--- config.mk ---
export PLATFORM = asap7
export DESIGN_NAME = pushsw_mode_sync
export DESIGN_NICKNAME = d
export VERILOG_FILES = /design/src/rtl/alu_pkg.sv /design/src/rtl/pushsw_debounce.sv /design/src/rtl/pushsw_mode_sync.sv
export SDC_FILE = /design/constraint.sdc
export NUM_CORES = 1
export LEC_CHECK = 0
export ABC_AREA = 1
export BUFFER_PORTS_ARGS = -buffer_cell BUFx3_ASAP7_75t_R
export CAP_MARGIN = 20
export CORE_AREA = 3 3 23.1 23.3
export CORNER = WC
export CTS_CLUSTER_DIAMETER = 8
export DETAILED_ROUTE_END_ITERATION = 7
export DIE_AREA = 0 0 26.1 26.3
export GPL_TIMING_DRIVEN = 0
export PLACE_DENSITY = 0.52
export SLEW_MARGIN = 20
export SYNTH_ARGS = -nofsm -noshare
export SYNTH_HDL_FRONTEND = slang
export SYNTH_SLANG_ARGS = --single-unit
--- constraint.sdc ---
# times in ps, capacitances in fF
create_clock -name clk -period 1600 [get_ports clk]
set_clock_uncertainty 15 [all_clocks]
set_input_delay 320 -clock clk [delete_from_list [all_inputs] [get_ports clk]]
set_output_delay 320 -clock clk [all_outputs]
set_load 5 [all_outputs]
--- src/rtl/alu_pkg.sv ---
// Shared constants for the ALU input stage and display path.
// Also holds the push-switch priority helper.
package alu_pkg;

    localparam logic [2:0] MODE_NONE = 3'd7;
    localparam logic [2:0] MODE_OP5  = 3'd5;
    localparam logic [2:0] MODE_OP6  = 3'd6;
    localparam int NUM_OPS    = 7;
    localparam int NUM_PUSHSW = 6;
    localparam int DIP_W      = 10;

    // Lowest pressed index wins; MODE_NONE means nothing was pressed this cycle.
    function automatic logic [2:0] first_press(input logic [NUM_PUSHSW-1:0] press);
        first_press = MODE_NONE;
        for (int i = NUM_PUSHSW - 1; i >= 0; i--) begin
            if (press[i]) begin
                first_press = 3'(i);
            end
        end
    endfunction

endpackage

--- src/rtl/pushsw_debounce.sv ---
// One push switch: synchroniser, stability counter, debounced level and a
// single-cycle press pulse on each accepted released->pressed transition.
module pushsw_debounce #(
    parameter int DEBOUNCE_CYCLES = 500000,
    parameter int SYNC_STAGES     = 2,
    parameter int PUSH_ACTIVE_LOW = 1
) (
    input  logic clk,
    input  logic rst,
    input  logic pin,
    output logic press
);

    localparam int CNT_W = (DEBOUNCE_CYCLES > 1) ? $clog2(DEBOUNCE_CYCLES) : 1;
    localparam logic RELEASED_PIN = (PUSH_ACTIVE_LOW != 0);
    localparam logic [CNT_W-1:0] CNT_LAST = CNT_W'(DEBOUNCE_CYCLES - 1);

    logic [SYNC_STAGES-1:0] sync_q;
    logic [CNT_W-1:0]       cnt;
    logic                   stable;
    logic                   level;
    logic                   accept;

    always_ff @(posedge clk or posedge rst) begin
        if (rst) begin
            sync_q <= {SYNC_STAGES{RELEASED_PIN}};
        end else begin
            sync_q <= {sync_q[SYNC_STAGES-2:0], pin};
        end
    end

    assign level  = (PUSH_ACTIVE_LOW != 0) ? ~sync_q[SYNC_STAGES-1] : sync_q[SYNC_STAGES-1];
    assign accept = (level != stable) && (cnt == CNT_LAST);

    // Press is registered alongside the stable flip so mode follows one clock later.
    always_ff @(posedge clk or posedge rst) begin
        if (rst) begin
            cnt    <= '0;
            stable <= 1'b0;
            press  <= 1'b0;
        end else begin
            press <= accept & level;
            if (level == stable) begin
                cnt <= '0;
            end else if (accept) begin
                stable <= level;
                cnt    <= '0;
            end else begin
                cnt <= cnt + 1'b1;
            end
        end
    end

endmodule

--- src/rtl/pushsw_mode_sync.sv ---
// ALU input stage: synchronised DIP operands plus a debounced, registered
// operation select with a sticky valid flag and a per-press strobe.
module pushsw_mode_sync
    import alu_pkg::*;
#(
    parameter int DEBOUNCE_CYCLES = 500000,
    parameter int SYNC_STAGES     = 2,
    parameter int PUSH_ACTIVE_LOW = 1
) (
    input  logic                  clk,
    input  logic                  rst,
    input  logic [DIP_W-1:0]      DIP_input,
    input  logic [NUM_PUSHSW-1:0] PUSHSW_input,
    output logic [DIP_W-1:0]      dip_sync,
    output logic [2:0]            mode,
    output logic                  mode_valid,
    output logic                  mode_strobe
);

    logic [SYNC_STAGES-1:0][DIP_W-1:0] dip_q;
    logic [NUM_PUSHSW-1:0]             press;
    logic [2:0]                        sel;

    always_ff @(posedge clk or posedge rst) begin
        if (rst) begin
            dip_q <= '0;
        end else begin
            dip_q <= {dip_q[SYNC_STAGES-2:0], DIP_input};
        end
    end

    assign dip_sync = dip_q[SYNC_STAGES-1];

    for (genvar i = 0; i < NUM_PUSHSW; i++) begin : g_sw
        pushsw_debounce #(
            .DEBOUNCE_CYCLES(DEBOUNCE_CYCLES),
            .SYNC_STAGES    (SYNC_STAGES),
            .PUSH_ACTIVE_LOW(PUSH_ACTIVE_LOW)
        ) u_debounce (
            .clk  (clk),
            .rst  (rst),
            .pin  (PUSHSW_input[i]),
            .press(press[i])
        );
    end

    assign sel = first_press(press);

    // SW5 toggles between operations 5 and 6; coincident presses beyond the winner are dropped.
    always_ff @(posedge clk or posedge rst) begin
        if (rst) begin
            mode        <= MODE_NONE;
            mode_valid  <= 1'b0;
            mode_strobe <= 1'b0;
        end else begin
            mode_strobe <= 1'b0;
            if (sel != MODE_NONE) begin
                mode_valid  <= 1'b1;
                mode_strobe <= 1'b1;
                if (sel == MODE_OP5) begin
                    mode <= (mode == MODE_OP5) ? MODE_OP6 : MODE_OP5;
                end else begin
                    mode <= sel;
                end
            end
        end
    end

endmodule

==> results of run 1 <==
[cell usage after synthesis]
cell type,instances,area [um^2]
BUFx6f,2,0.292
NAND2x1,143,12.5
BUFx3,2,0.175
AND3x1,64,5.60
NAND2x2,9,1.31
AOI211x1,1,0.175
AND2x2,47,4.11
NAND3x2,2,0.583
OAI21x1,31,3.62
AOI21x1,38,4.43
INVx3,2,0.146
INVx2,6,0.350
OR3x1,9,0.787
AO31x2,2,0.467
XOR2x2,7,1.12
OA21x2,11,1.12
DFFASRHQNx1,163,61.8
AND4x2,1,0.117
NOR2x2,9,1.31
AND4x1,13,1.33
NAND3x1,44,7.06
AO21x1,31,2.71
OR4x1,2,0.204
INVx1,152,6.65
NOR2x1,169,14.8
BUFx2,15,1.09
NOR3x1,25,4.01
XNOR2x2,11,1.76
OR2x2,1,0.0875
TIEHIx1,1,0.0437
[stage by stage]
| stage | worst slack [ps] | hold WS, ps | cell area, um^2 | instances | total power, mW |
|---|---|---|---|---|---|
| 6_report | 953 | 45.5 | 162 | 1393 | 0.157 |
| 5_1_grt | 923 | 46.9 | 162 | 1393 | 0.164 |
| 4_1_cts | 938 | 47.4 | 162 | 1393 | 0.160 |
| 3_5_place_dp | 1023 | 53.1 | 156 | 1361 | 0.0753 |
| 3_3_place_gp | -123 | 52.5 | 154 | 1355 | 0.0743 |
| 2_1_floorplan | 237 | 52.2 | 147 | 1175 | 0.0716 |
[state kept, by name, indices dropped and copies added, names as in the netlist]
signal                  flops
dip_sync                   10
dip_q                      10
g_sw.u_debounce.cnt       114
mode                        3
g_sw.u_debounce.sync_q     12
g_sw.u_debounce.press       6
mode_strobe                 1
mode_valid                  1
g_sw.u_debounce.stable      6
[cell families after synthesis]
group / share of synthesized area (%)
buffers and inverters: 6.23
AO/OA/AOI/OAI: 8.96
XOR/XNOR: 2.07
flip-flops: 44.2
AND/OR/NAND/NOR: 38.5
other: 0.0313
[power by group]
part / switching [mW] / internal [mW]
combinational: 0.00823 / 0.00391
clock: 0.0392 / 0.0438
sequential: 0.00139 / 0.0588
[layout make-up]
type | instances | area share, %
Timing Repair Buffer | 38 | 2.85
Inverter | 160 | 4.45
Multi-Input combinational cell | 670 | 42.8
Clock inverter | 11 | 1.08
Tap cell | 148 | 2.67
Tie cell | 163 | 4.41
Clock buffer | 21 | 2.47
Buffer | 19 | 0.966
Sequential cell | 163 | 38.2
[per-layer routing]
layer / vias up / GRT usage [%]
M1: 3436 / -
M2: 4769 / 10.4
M3: 163 / 8.54
M4: 44 / 2.05
M5: 2 / 1.28
M6: 0 / 0
M7: - / 0
[worst max path at each step]
stage	end	slack, ps	depth (start not counted)
final	dip_sync[1]	953	3
after global routing	dip_sync[1]	923	3
after CTS	dip_sync[1]	938	3
after detailed placement	g_sw[4].u_debounce.cnt[16]$_DFF_PP0_	1023	6
after global placement	g_sw[3].u_debounce.sync_q[1]$_DFF_PP1_	-123	2
after floorplan	g_sw[0].u_debounce.sync_q[0]$_DFF_PP1_	237	1
==> results.cfg, run 1 <==
[power]
vdd_drop_max_v = 0.000473
power.density_nw_per_um2 = 971
leakage_nw = 1490

[cts]
cts_tree = built
cts_resized = 0
clockRootBuffer = BUFx4
clock-sinks = 163
clkTransAtPathRegs_ps = 25
clockBufferDepth = 2
clk_latency_ps = 135
cts_setup_buffers = 0
cts_buffers = 17
h-tree-depth = 4
ctsHoldBuffers = 0

[layout]
final_cell_mix = NOR2x1, DFFASRHQNx1, TIEHIx1
register_area_um2 = 61.8
fin_util_pct = 40.4
mostFrequentLayoutCell = NOR2x1
n_fill_cell = 2104
antennaDiodeCount = 0
multi_input_area_um2 = 69.2
drive_gt1_share_pct = 15.9
fin_nets = 1250
syn_to_final_growth_pct = 15.6

[die]
start_util_pct = 34.9
die_y_um = 26.3
coreArea_um2 = 400
boundaryPins = 33
design.die.area_um2 = 686
num_rows = 74
die_w_um = 26.1

[routing]
wire_per_inst_um = 1.76
drc = 0
postRouteAntennaNets = 0
vias_per_cell = 6.04
initialDrtViolationCount = 130
drtPass1Iterations = 4
wl_um = 2450
vias = 8414
wl_m2_um = 1080
m3_length_um = 1180
dr_wl_m4_um = 140

[setup_path]
critPathBufInv = 3
timing.rr.start = g_sw[0].u_debounce.cnt[5]$_DFF_PP0_
crit_required_ps = 1265
crit_path_top_delay_cell = DFFASRHQNx1
worstPathArrival_ps = 312
timing.rr.end = g_sw[0].u_debounce.cnt[15]$_DFF_PP0_
cp-startpoint = dip_sync[1]$_DFF_PP0_
crit_path_start_kind = flip-flop
cp-end-kind = primary output
r2r_slack_ps = 1174
path_cells = INVx1 > BUFx2 > BUFx3
crit_family = flip-flops
critical_path.max_stage_delay_ps = 95
criticalPathCategory = reg2out
rr_worst_depth = 5
path_max_fanout = 1

[global_routing]
grt_pass1_vias = 8082
gr-total-overflow = 0
grt_max_degree = 31
grt_pass1_wl_um = 4060
grt_use_total_pct = 4.55

[timing]
rsz0062_at_grt = false
fin_crit_sh_pct = 40.4
final_max_slew_viol_count = 0
worst_slew_pin_slew_ps = 163
slew_headroom_pct = 49.1
hold_viol = 0
min_period_ps = 647
max_freq_ghz = 1.55
setup_tns_ps = 0
setup_viol = 0

[place]
numPortBuffers = 32
place_hpwl_um = 1890
place_congestion = 0.544

[run_status]
status = finished, final reports clean

[synthesis]
avgSynthCellArea_um2 = 0.138
synth_cells = 1013
ys_warn_count = 1
synth_cell_type_count = 30
synth_seq_cells = 163
syn_area_um2 = 140
ys_seq_area_share_pct = 44.2

[min_path]
hold-path-cell-count = 1
hold_end = g_sw[5].u_debounce.sync_q[1]$_DFF_PP1_
hold_path_startpoint = g_sw[5].u_debounce.sync_q[0]$_DFF_PP1_
hold_path.class = reg2reg

[flow_run]
cap_viol_max_count = 0
Power figures use the tool's default switching activity.
==> run 2: changes to the inputs <==
- clock period: 1600 -> 600 ps (I/O delays scaled with it)
==> results.cfg, run 2 (synthesis results as in run 1) <==
[setup_path]
critical_path.max_stage_delay_ps = 100
path_max_fanout = 2
crit_family = flip-flops
criticalPathCategory = reg2out
crit_required_ps = 465
crit_path_top_delay_cell = DFFASRHQNx1
cp-end-kind = primary output
crit_path_start_kind = flip-flop
worstPathArrival_ps = 308
critPathBufInv = 2
path_cells = INVx1 > BUFx3

[place]
place_congestion = 0.565
place_ws_ps = 173
placed_cells = 1357
dpl_cell_area_um2 = 155
place_hpwl_um = 1830
numPortBuffers = 32

[layout]
final_cell_mix = NOR2x1, DFFASRHQNx1, TIEHIx1
largest_reg_flops = 114
fin_nets = 1280
fin_cells = 1423
largest-register = g_sw.u_debounce.cnt
reg.largest.list = g_sw.u_debounce.cnt x114, g_sw.u_debounce.sync_q x12
syn_to_final_growth_pct = 16.1
antennaDiodeCount = 0
n_fill_cell = 2123
drive_gt1_share_pct = 17.9
final_cell_area_um2 = 162
mostFrequentLayoutCell = NOR2x1

[routing]
dr_wl_m4_um = 139
initialDrtViolationCount = 148
top_layer = M5
drtPass1Iterations = 3
drc = 0
postRouteAntennaNets = 0
wire_per_inst_um = 1.74
vias = 8705
m3_length_um = 1190
wl_m2_um = 1100
vias_per_cell = 6.12
wl_um = 2480

[die]
boundaryPins = 33
coreArea_um2 = 400
design.die.area_um2 = 686
num_rows = 74
die_y_um = 26.3
start_util_pct = 34.9
die_w_um = 26.1

[timing]
setup_viol = 0
worst_slew_pin_slew_ps = 160
hold_viol = 0
slew_headroom_pct = 50.1
setup_ws_ps = 157
max_freq_ghz = 2.26
fin_crit_sh_pct = 73.9
min_period_ps = 443
hold_ws_ps = 21.0
rsz0062_at_grt = false
final_max_slew_viol_count = 0

[run_status]
status = finished, final reports clean

[cts]
clockRootBuffer = BUFx4
cts_setup_buffers = 0
cts_tree = built
clockBufferDepth = 2
clock-sinks = 163
clkTransAtPathRegs_ps = 25
clk_latency_ps = 134
h-tree-depth = 4
cts_buffers = 17

[min_path]
hold_path.class = in2reg

[global_routing]
grt_pass1_wl_um = 4110
grt_use_total_pct = 4.59
grt_pass1_vias = 8290
grt_max_degree = 58
gr-total-overflow = 0

[power]
vdd_drop_max_v = 0.00115
leakage_nw = 1500
power.density_nw_per_um2 = 2510

[flow_run]
cap_viol_max_count = 0
==> run 2: changes by cell type in the layout (fill, tap and decap cells not counted), moves of 3 or more <==
cell / before / now
INVx5: 3 / 0
BUFx2: 16 / 51
BUFx16f: 4 / 0
INVx4: 4 / 7
==> run 2: per-stage QoR <==
stage / TNS [ps] / utilization (%) / power (mW)
after floorplan: 0 / - / 0.189
after global placement: -364 / 38.5 / 0.195
after detailed placement: 0 / 38.7 / 0.197
after CTS: 0 / 40.5 / 0.415
after global routing: 0 / 40.5 / 0.427
final: 0 / 40.5 / 0.408
==> run 2: cell type report <==
class	count	area [um^2]	share of cell area, %
Buffer	19	1.56	0.961
Tie cell	163	7.13	4.39
Clock inverter	11	0.948	0.584
Timing Repair Buffer	68	6.15	3.79
Clock buffer	21	3.89	2.40
Inverter	160	7.29	4.49
Sequential cell	163	61.8	38.1
Multi-Input combinational cell	670	69.2	42.6
Tap cell	148	4.32	2.66
==> run 2: tightest hold or removal path, cell delays in order <==
cell and delay [ps]:
BUFx2 24, BUFx3 25, BUFx2 26
==> run 2: power breakdown <==
group / internal [mW] / switching (mW) / total [mW]
clock: 0.112 / 0.100 / 0.212
sequential: 0.157 / 0.00375 / 0.161
combinational: 0.0115 / 0.0226 / 0.0352
total: 0.280 / 0.127 / 0.408
==> run 2: repair_timing <==
action / 4_1_cts / 5_1_grt
resized for setup: 0 / 0
hold buffers: 33 / 1
hold endpoints to repair: 67 / 9
==> run 2: path summary, 6_finish.rpt <==
kind                       cells after the start                                      to                                   start  slack [ps]
max reg2reg                                    5    g_sw[0].u_debounce.cnt[13]$_DFF_PP0_     g_sw[0].u_debounce.cnt[5]$_DFF_PP0_         167
min                                            3                      dip_q[3]$_DFF_PP0_                            DIP_input[3]          21
min in group asynchronous                      4                   dip_sync[4]$_DFF_PP0_                                     rst          39
max in group asynchronous                      5  g_sw[2].u_debounce.sync_q[1]$_DFF_PP1_                                     rst         367
max                                            2                                 mode[0]                     mode[0]$_DFFE_PP1P_         157
min reg2reg                                    1  g_sw[5].u_debounce.sync_q[1]$_DFF_PP1_  g_sw[5].u_debounce.sync_q[0]$_DFF_PP1_          45
==> run 2: routing by layer <==
layer	up-vias	track usage [%]
M6	0	0
M5	0	1.39
M4	40	1.86
M7	-	0
M2	4990	10.5
M1	3497	-
M3	178	8.76
